### config.mk
export PLATFORM = ihp-sg13g2
export DESIGN_NAME = uart_tx_arb
export DESIGN_NICKNAME = d
export VERILOG_FILES = /design/src/rtl/uart_tx_arb.sv
export SDC_FILE = /design/constraint.sdc
export NUM_CORES = 1
export LEC_CHECK = 0
export ABC_CLOCK_PERIOD_IN_PS = 1700
export BUFFER_PORTS_ARGS = -buffer_cell sg13g2_buf_4
export CORE_MARGIN = 20
export CORE_UTILIZATION = 47
export DETAILED_ROUTE_END_ITERATION = 10
export GPL_ROUTABILITY_DRIVEN = 1
export PLACE_DENSITY = 0.81
export SLEW_MARGIN = 20
export SYNTH_ARGS = -nofsm -noshare
export SYNTH_HDL_FRONTEND = slang
export SYNTH_SLANG_ARGS = --single-unit
### constraint.sdc
create_clock -name clk -period 1.7 [get_ports clk]
set_input_delay 0.34 -clock clk [delete_from_list [all_inputs] [get_ports clk]]
set_output_delay 0.34 -clock clk [all_outputs]
set_load 0.05 [all_outputs]
### src/rtl/uart_tx_arb.sv
// Round-robin arbiter sharing one uart_tx among N byte producers.
// A one-byte staging register feeds uart_tx; an optional per-requester lock keeps packets contiguous.
module uart_tx_arb #(
    parameter int N   = 4,
    parameter int IDW = $clog2(N)
) (
    input  logic           clk,
    input  logic           rst,
    input  logic [N-1:0]   req_valid,
    input  logic [N-1:0]   req_lock,
    input  logic [8*N-1:0] req_data,
    output logic [N-1:0]   req_ack,
    output logic           tx_data_rdy,
    output logic [7:0]     tx_data,
    input  logic           tx_fetch,
    output logic [IDW-1:0] grant_id,
    output logic           busy
);

    typedef enum logic {EMPTY, FULL} state_t;

    localparam logic [N-1:0] ACK_ONE = {{(N-1){1'b0}}, 1'b1};

    state_t         state, state_nxt;
    logic           lock_q;
    logic           win;
    logic [IDW-1:0] win_id;
    logic [IDW-1:0] cand;
    logic           capture;

    // Scan from the farthest candidate to the nearest so the nearest valid one overrides.
    always_comb begin
        win    = 1'b0;
        win_id = grant_id;
        cand   = grant_id;
        if (lock_q) begin
            win = req_valid[grant_id];
        end else begin
            for (int unsigned i = N; i >= 1; i--) begin
                cand = IDW'((32'(grant_id) + i) % N);
                if (req_valid[cand]) begin
                    win    = 1'b1;
                    win_id = cand;
                end
            end
        end
    end

    always_comb begin
        state_nxt = state;
        capture   = 1'b0;
        case (state)
            EMPTY: begin
                if (win) begin
                    state_nxt = FULL;
                    capture   = 1'b1;
                end
            end
            FULL: begin
                if (tx_fetch) state_nxt = EMPTY;
            end
            default: state_nxt = EMPTY;
        endcase
    end

    always_ff @(posedge clk or posedge rst) begin
        if (rst) state <= EMPTY;
        else     state <= state_nxt;
    end

    always_ff @(posedge clk or posedge rst) begin
        if (rst) begin
            tx_data  <= '0;
            grant_id <= IDW'(N - 1);
            lock_q   <= 1'b0;
            req_ack  <= '0;
        end else begin
            req_ack <= capture ? (ACK_ONE << win_id) : '0;
            if (capture) begin
                tx_data  <= req_data[8*win_id +: 8];
                grant_id <= win_id;
                lock_q   <= req_lock[win_id];
            end
        end
    end

    assign tx_data_rdy = (state == FULL);
    assign busy        = (state == FULL) | lock_q;

endmodule

==> results of run 1 <==
==> power by group <==
group          internal [mW]  total (mW)  switching [mW]
combinational          0.698        1.40           0.699
sequential             0.769       0.853          0.0834
clock                 0.0579       0.132          0.0740
total                   1.53        2.38           0.857
==> cells in the mapped netlist, types with 2 or more instances <==
cell	instances
dfrbpq_1	16
buf_4	3
mux4_1	8
inv_1	7
or2_1	3
and3_1	3
o21ai_1	8
a21oi_1	2
a21oi_2	2
and2_1	2
a22oi_1	2
nand2b_1	3
a21o_1	5
mux2_1	7
nand2_1	3
nand3_1	3
nor2_1	2
nand3b_1	3
==> worst max-delay path, cell delays in order (launching register included) <==
cell      delay, ps
dfrbpq_1        280
nand3b_1        110
and3_1          110
a221oi_1        150
buf_2           170
buf_1           190
mux4_1          180
mux2_1          120
==> path summary, 6_finish.rpt <==
path | to | slack (ps) | depth (start not counted)
setup / recovery | tx_data[2]$_DFFE_PP0P_ | 280 | 7
setup reg to reg | tx_data[2]$_DFFE_PP0P_ | 280 | 7
hold / removal | tx_data_rdy$_DFF_PP0_ | 310 | 2
min in group asynchronous | req_ack[1]$_DFF_PP0_ | 390 | 2
max in group asynchronous | tx_data[6]$_DFFE_PP0P_ | 1020 | 3
hold reg to reg | tx_data[6]$_DFFE_PP0P_ | 320 | 1
==> cells by family after synthesis <==
group | count (synthesis) | share of synthesized area (%)
compound gates | 20 | 11.86
mux | 16 | 24.41
simple gates | 24 | 12.84
buf+inv | 13 | 8.530
flops | 16 | 42.35
==> cell type report <==
class	instances	area share [%]
Inverter	8	1.689
Sequential cell	16	29.19
Timing Repair Buffer	66	33.58
Multi-Input combinational cell	60	33.85
Clock buffer	5	1.689
==> registers in the layout (all words and copies together), names as in the netlist <==
register / cells
lock_q: 1
grant_id: 2
tx_data: 8
tx_data_rdy: 1
req_ack: 4
==> metal layers <==
metal   global-route usage [%]  vias to the layer above  wire [um]
Metal5                       0                        -          0
Metal4                       0                        0         58
Metal3                   8.614                       14       1714
Metal2                   18.79                      379       2884
Metal1                       -                      478          -
==> results.yml, run 1 <==
run_status:
  status: "finished clean"
setup_path:
  crit_required_ps: 1760
  crit_start: "grant_id[1]$_DFFE_PP1P_"
  r2r-start: "grant_id[1]$_DFFE_PP1P_"
  critPathMaxFanout: 8
  critical_path_class: "reg2reg"
  endpoint_kind: "flip-flop"
  cp.arrival_ps: 1480
  critPathLaunchType: "flip-flop"
placement:
  dp.cells: 150
  postPlaceCellArea_um2: 2640
  io_buffer_count: 58
  hpwl_mm: 4.085
  place_ws_ps: 156.7
  gp_congestion: 0.5783
sta:
  setup_viol_count_final: 0
  hold_viol_final: 0
  tightestPinTransition_ps: 284.3
  max_freq_mhz: 705.6
  drv_fanout: 0
  whs_ps: 309.6
  setup_tns_ps: 0
  skew_ps: 4.141
  rsz0062_at_grt: "no"
  fin_crit_sh_pct: 83.37
  fin_ws_ps: 282.7
  slew_violations: 0
  maxSlewHeadroom_pct: 88.66
  finalCriticalPeriod_ps: 1417
floorplanning:
  rows: 15
  io_pins: 59
  die_h_um: 102.8
  die_area_um2: 10560
  core_um2: 3538
  tap-cell-count: 0
  die_x_um: 102.8
  start_util_pct: 52.31
finish:
  nNetsFinal: 200
  final_util_pct: 75.90
  antenna_cells: 0
  drive_above_1_share_pct: 44.52
  multi_input_area_um2: 909.0
  final_area_um2: 2685
  area_delta_synth_final_pct: 45.10
  final_common_cell: "buf_4"
  seq_area_um2: 783.8
  layout_common_cells: "buf_4 (58), dfrbpq_1 (16), mux4_1 (8), o21ai_1 (8)"
  nFillCells: 156
  final_cells: 155
route:
  wl_mm: 4.657
  drcViolationCount: 0
  first_pass_iters: 4
  detail_route.wl_per_cell_um: 30.05
  vias_per_cell: 5.619
  vias: 871
  dr.first_iter.drc_count: 79
  postRouteAntennaNets: 0
yosys:
  syn-cell-area_um2: 1851
  synthTopCellsByArea: "dfrbpq_1 (42%), mux4_1 (16%), mux2_1 (6.9%)"
  netlist_instances: 89
  seq_area_frac_synth_pct: 42.35
  ys_warn_count: 1
  synth.distinct_cells: 25
  synth_area_leader_cell: "dfrbpq_1"
  ys.flop_type: "dfrbpq_1"
  yosys.area.top_type_share_pct: 42.35
  synth_area_per_cell_um2: 20.79
  ys_seq_elements: 16
  postSynthNetCount: 132
cts:
  cts-hold-fix-buffers: 0
  clock_tree.root_cell: "buf_2"
  path_clk_slew_ps: 40
  numCtsBuffers: 5
  clock_latency_ps: 180
  clockBufferDepth: 2
  cts_tree: "done"
  cts_max_level: 2
  cts_sinks: 16
  cts_setup_buffers: 0
  post_cts_resize_count: 0
global_routing:
  grt_overflow: 0
  grt_max_degree: 9
  grt_use_total_pct: 6.506
  grt_pass1_vias: 972
  antenna_found_initial: 0
  grt_pass1_wl_mm: 7.308
power_and_ir_drop:
  peakVddDrop_uv: 5702
  power_density_nw_per_um2: 887.0
  power_mw: 2.382
  p_leak_nw: 77.22
worst_hold_path:
  min_from: "tx_fetch"
  hold_path_class: "in2reg"
run:
  drv_cap: 0
Note: power is estimated with default switching activity, not from simulation.
==> inputs of run 2 (changes only) <==
- ABC_CLOCK_PERIOD_IN_PS: 1700 -> 1210
- CORE_ASPECT_RATIO: not set -> 1.1
- CORE_UTILIZATION: 47 -> 42
- PLACE_DENSITY: 0.81 -> 0.77
- clock period: 1.7 -> 1.21 ns (I/O delays scaled with it)
==> run 2 against run 1 <==
  * Critical path depth up 1
  * Non-clock buffer count grew 17
  * Die area up 7.2%
  * Largest cell class is now buffers
  * Power increased by 51%
  * Final cell count rose by 11%
  * Sequential power is 41% higher
  * Count of clock-buffer cells in the layout stayed put
  * Clock skew about the same
  * Combinational power is 58% higher
  * Wire length down 0.58%
  * First-iteration DRC count down 24%
==> results.yml, run 2 (same netlist as run 1, synthesis figures left out) <==
run_status:
  status: "finished clean"
sta:
  hold_viol_final: 0
  rsz0062_at_grt: "yes"
  setup_viol_count_final: 0
  fin_ws_ps: 21.06
  tightestPinTransition_ps: 227.8
  slew_violations: 0
  whs_ps: 209.0
  finalCriticalPeriod_ps: 1189
  maxSlewHeadroom_pct: 90.92
  max_freq_mhz: 841.1
  fin_crit_sh_pct: 98.26
  drv_fanout: 0
  skew_ps: 4.320
setup_path:
  crit_required_ps: 1280
  rr_endpoint: "tx_data[1]$_DFFE_PP0P_"
  r2r-start: "grant_id[1]$_DFFE_PP1P_"
  path_cells: "nand2b_1 -> a21o_1 -> a221oi_1 -> buf_4 -> buf_8 -> nand3b_1 -> and3_1 -> o21ai_1"
  worstRegToRegCells: 8
  critPathMaxStageDelay_ps: 210
  endpoint_kind: "flip-flop"
  cpMaxStageDelayCell: "dfrbpq_2"
  path_delay_family: "compound AO/OA/AOI/OAI gates"
  cp.arrival_ps: 1260
  cp_num_buf_inv: 2
  critPathLaunchType: "flip-flop"
  critPathMaxFanout: 8
  r2r_slack_ps: 20
  critical_path_class: "reg2reg"
cts:
  path_clk_slew_ps: 50
  cts_max_level: 2
  clockBufferDepth: 2
  cts_tree: "done"
  clock_latency_ps: 180
  clock_tree.root_cell: "buf_2"
  numCtsBuffers: 5
  cts_sinks: 16
finish:
  final_util_pct: 71.26
  drive_above_1_share_pct: 46.51
  layout_common_cells: "buf_4 (59), buf_1 (19), dfrbpq_1 (14), mux4_1 (8), o21ai_1 (8)"
  reg_top3: "tx_data (8), req_ack (4), grant_id (2)"
  nNetsFinal: 217
  regMostFlops: "tx_data"
  area_delta_synth_final_pct: 55.59
  final_common_cell: "buf_4"
  antenna_cells: 0
  nFillCells: 178
  largest_register_ff_count: 8
route:
  first_pass_iters: 3
  wl_mm: 4.630
  drcViolationCount: 0
  detail_route.wl_per_cell_um: 26.92
  vias: 905
  postRouteAntennaNets: 0
  dr.first_iter.drc_count: 60
  vias_per_cell: 5.262
power_and_ir_drop:
  peakVddDrop_uv: 12530
  power_density_nw_per_um2: 1248
  power_mw: 3.595
  p_leak_nw: 101.8
floorplanning:
  start_util_pct: 45.80
  die_h_um: 109.6
  die_area_um2: 11320
  die_x_um: 103.3
  io_pins: 59
  rows: 17
  core_um2: 4041
  tap-cell-count: 0
placement:
  place_ws_ps: -91.66
  hpwl_mm: 3.986
  gp_congestion: 0.5328
  io_buffer_count: 58
worst_hold_path:
  hold_path_end: "tx_data_rdy$_DFF_PP0_"
  min_from: "tx_fetch"
  hold_path_class: "in2reg"
  min_path_cells: 2
global_routing:
  grt_overflow: 0
  grt_pass1_wl_mm: 7.020
  grt_pass1_vias: 993
  grt_max_degree: 9
  grt_use_total_pct: 5.849
  antenna_found_initial: 0
run:
  drv_cap: 0
==> run 2: metal layers <==
metal / track usage (%) / routed length (um)
Metal2: 16.38 / 2779
Metal3: 8.091 / 1841
Metal4: 0 / 9
Metal5: 0 / 0
==> run 2: power by group <==
part	switching [mW]	internal [mW]	total, mW
Clock	0.111	0.0815	0.193
Combinational	1.04	1.17	2.21
Sequential	0.109	1.09	1.20
Total	1.26	2.34	3.59
==> run 2: worst reg2reg max path, delay by kind of cell, from the launching register on <==
kind                   cells  stage delay, ps
and+or+nand+nor            3             290
DFF                        1             210
AOI/OAI and AO/OA          3             330
buffers and inverters      2             250
==> run 2: final cells by class <==
type | instances | area, um^2 | area share, %
multi-input cells | 60 | 914.5 | 31.76
clock buffers | 5 | 45.36 | 1.575
inverters | 8 | 48.99 | 1.701
flip-flops and latches | 16 | 787.5 | 27.35
repair buffers | 83 | 1083 | 37.62
==> run 2: worst max-delay path by stage <==
stage / start / end / slack [ps] / depth (start not counted)
5_1_grt: grant_id[1]$_DFFE_PP1P_ / tx_data[1]$_DFFE_PP0P_ / -80 / 8
3_5_place_dp: req_valid[1] / lock_q$_DFFE_PP0P_ / -90 / 9
3_3_place_gp: req_valid[1] / lock_q$_DFFE_PP0P_ / -80 / 9
4_1_cts: grant_id[1]$_DFFE_PP1P_ / tx_data[1]$_DFFE_PP0P_ / 10 / 8
6_report: grant_id[1]$_DFFE_PP1P_ / tx_data[1]$_DFFE_PP0P_ / 20 / 8
2_1_floorplan: grant_id[1]$_DFFE_PP1P_ / tx_data[0]$_DFFE_PP0P_ / 30 / 6
==> run 2: metrics by stage <==
stage	setup TNS, ps	instance area (um^2)	instances
CTS	0	2849	169
finish	0	2879	172
floorplan	0	1853	89
global route	-574.3	2879	172
detailed placement	-696.3	2787	164
global placement	-540.0	2787	164
==> run 2: repair_timing <==
item	in CTS	in global routing
pin swaps	0	3
hold buffers	0	0
setup buffers	0	3
gates resized for setup	2	4
setup endpoints to repair	7	11
==> inputs of run 3 (changes only) <==
- BUFFER_PORTS_ARGS: -buffer_cell sg13g2_buf_4 -> not set
- CORE_AREA: not set -> 20 20 83 86
- CORE_ASPECT_RATIO: 1.1 -> not set
- CORE_MARGIN: 20 -> not set
- CORE_UTILIZATION: 42 -> not set
- DIE_AREA: not set -> 0 0 103 106
- DONT_BUFFER_PORTS: not set -> 1
- PLACE_DENSITY: 0.77 -> 0.66
==> run 3 against run 2 <==
  * Final cell count shrank 33%
  * Worst setup slack got worse by 32 ps
  * Sequential share of layout area grew 10 points
  * The flow now finishes with violations (negative setup slack)
  * Sequential power increased by 26%
  * Highest routed layer unchanged
  * Die area down 3.6%
  * Count of clock-buffer cells in the layout unchanged
  * Register-to-register slack got worse by 30 ps
  * Power down 3.5%
==> results.yml, run 3 (same netlist as run 1, synthesis figures left out) <==
setup_path:
  critical_path_class: "reg2reg"
  critPathMaxStageDelay_ps: 250
  critPathMaxFanout: 4
  path_delay_family: "multiplexers"
  path_cells: "nand2b_1 -> a21o_1 -> a221oi_1 -> buf_2 -> mux4_1 -> mux2_1"
  endpoint_kind: "flip-flop"
  cp.arrival_ps: 1290
  worstRegToRegCells: 6
  cp.depth: 6
  critPathLaunchType: "flip-flop"
  r2r_slack_ps: -10
  cpMaxStageDelayCell: "mux4_1"
  crit_required_ps: 1280
  cp_num_buf_inv: 1
run_status:
  violations: "negative setup slack"
  status: "complete, but fails checks"
cts:
  numCtsBuffers: 5
  clock_tree.root_cell: "buf_2"
  clockBufferDepth: 2
  cts_tree: "done"
  cts-hold-fix-buffers: 0
  cts_sinks: 16
  clock_latency_ps: 180
  cts_max_level: 2
  path_clk_slew_ps: 50
global_routing:
  antenna_found_initial: 0
  grt_pass1_wl_mm: 5.832
  grt_overflow: 0
  grt_pass1_vias: 746
  grt_use_total_pct: 5.240
  grt_max_degree: 9
floorplanning:
  start_util_pct: 49.04
  tap-cell-count: 0
  die_h_um: 106
  die_x_um: 103
  die_area_um2: 10920
  io_pins: 59
  core_um2: 3774
  rows: 16
finish:
  nFillCells: 220
  seq_area_um2: 789.3
  largest_register_ff_count: 8
  area_delta_synth_final_pct: 14.31
  antenna_cells: 0
  layout_common_cells: "buf_1 (14), dfrbpq_1 (13), buf_2 (9), mux4_1 (8), o21ai_1 (8)"
  regMostFlops: "tx_data"
  final_util_pct: 56.06
  drive_above_1_share_pct: 25.22
  nNetsFinal: 160
  final_common_cell: "buf_1"
  multi_input_area_um2: 916.3
  final_area_um2: 2116
  reg_top3: "tx_data (8), req_ack (4), grant_id (2)"
placement:
  place_ws_ps: -24.46
  io_buffer_count: 0
  hpwl_mm: 3.440
  postPlaceCellArea_um2: 1914
  gp_congestion: 0.5906
power_and_ir_drop:
  p_leak_nw: 115.2
  peakVddDrop_uv: 7074
  power_density_nw_per_um2: 1640
sta:
  max_freq_mhz: 819.3
  maxSlewHeadroom_pct: 89.27
  skew_ps: 3.269
  setup_tns_ps: -10.61
  hold_viol_final: 0
  rsz0062_at_grt: "yes"
  whs_ps: 130.8
  finalCriticalPeriod_ps: 1221
  setup_viol_count_final: 1
  fin_ws_ps: -10.61
  tightestPinTransition_ps: 269.0
  fin_crit_sh_pct: 100.9
  slew_violations: 0
  drv_fanout: 0
run:
  drv_cap: 0
route:
  vias_per_cell: 6.383
  dr.first_iter.drc_count: 40
  wl_mm: 4.126
  drcViolationCount: 0
  postRouteAntennaNets: 0
  vias: 734
  detail_route.wl_per_cell_um: 35.88
  first_pass_iters: 4
worst_hold_path:
  hold_path_class: "in2reg"
  min_path_cells: 1
run 3: cell count changes in the layout (fill, tap and decap cells not counted):
cell      change
buf_8         +4
buf_1         -5
dfrbpq_1      -1
a21o_1        -1
inv_1         +1
buf_4        -58
dfrbpq_2      +1
inv_2         -1
buf_2         +2
a21o_2        +1
run 3: area by class of cell:
class / count / share of cell area (%)
Clock buffer: 5 / 2.144
Sequential cell: 16 / 37.31
Multi-Input combinational cell: 60 / 43.31
Timing Repair Buffer: 26 / 15.01
Inverter: 8 / 2.230
run 3: metal layers:
metal / global-route usage [%] / vias to the layer above / routed length, um
Metal4: 0 / 0 / 23
Metal3: 8.262 / 10 / 1763
Metal1: - / 401 / -
Metal5: 0 / - / 0
Metal2: 13.47 / 323 / 2339
run 3: stage by stage:
step / power (mW) / cells
after floorplan: 2.753 / 89
after global placement: 2.936 / 104
after detailed placement: 2.969 / 104
after CTS: 3.243 / 110
after global routing: 3.632 / 115
final: 3.469 / 115
run 3: timing repair:
item | CTS | global route
setup buffers | 1 | 5
pin swaps | 2 | 5
endpoints found under the setup margin | 8 | 10
gates resized for setup | 2 | 13
run 3: where the power goes:
part           internal [mW]  total [mW]  switching, mW
clock network         0.0815       0.189          0.108
registers               1.09        1.51          0.419
logic                   1.06        1.77          0.711
total                   2.23        3.47           1.24
run 3: worst paths after layout:
check | from | endpoint
min in group asynchronous | rst | grant_id[1]$_DFFE_PP1P_
max | grant_id[1]$_DFFE_PP1P_ | tx_data[7]$_DFFE_PP0P_
min reg2reg | tx_data_rdy$_DFF_PP0_ | tx_data_rdy$_DFF_PP0_
max in group asynchronous | rst | tx_data_rdy$_DFF_PP0_
min | tx_fetch | tx_data_rdy$_DFF_PP0_
max reg2reg | grant_id[1]$_DFFE_PP1P_ | tx_data[7]$_DFFE_PP0P_
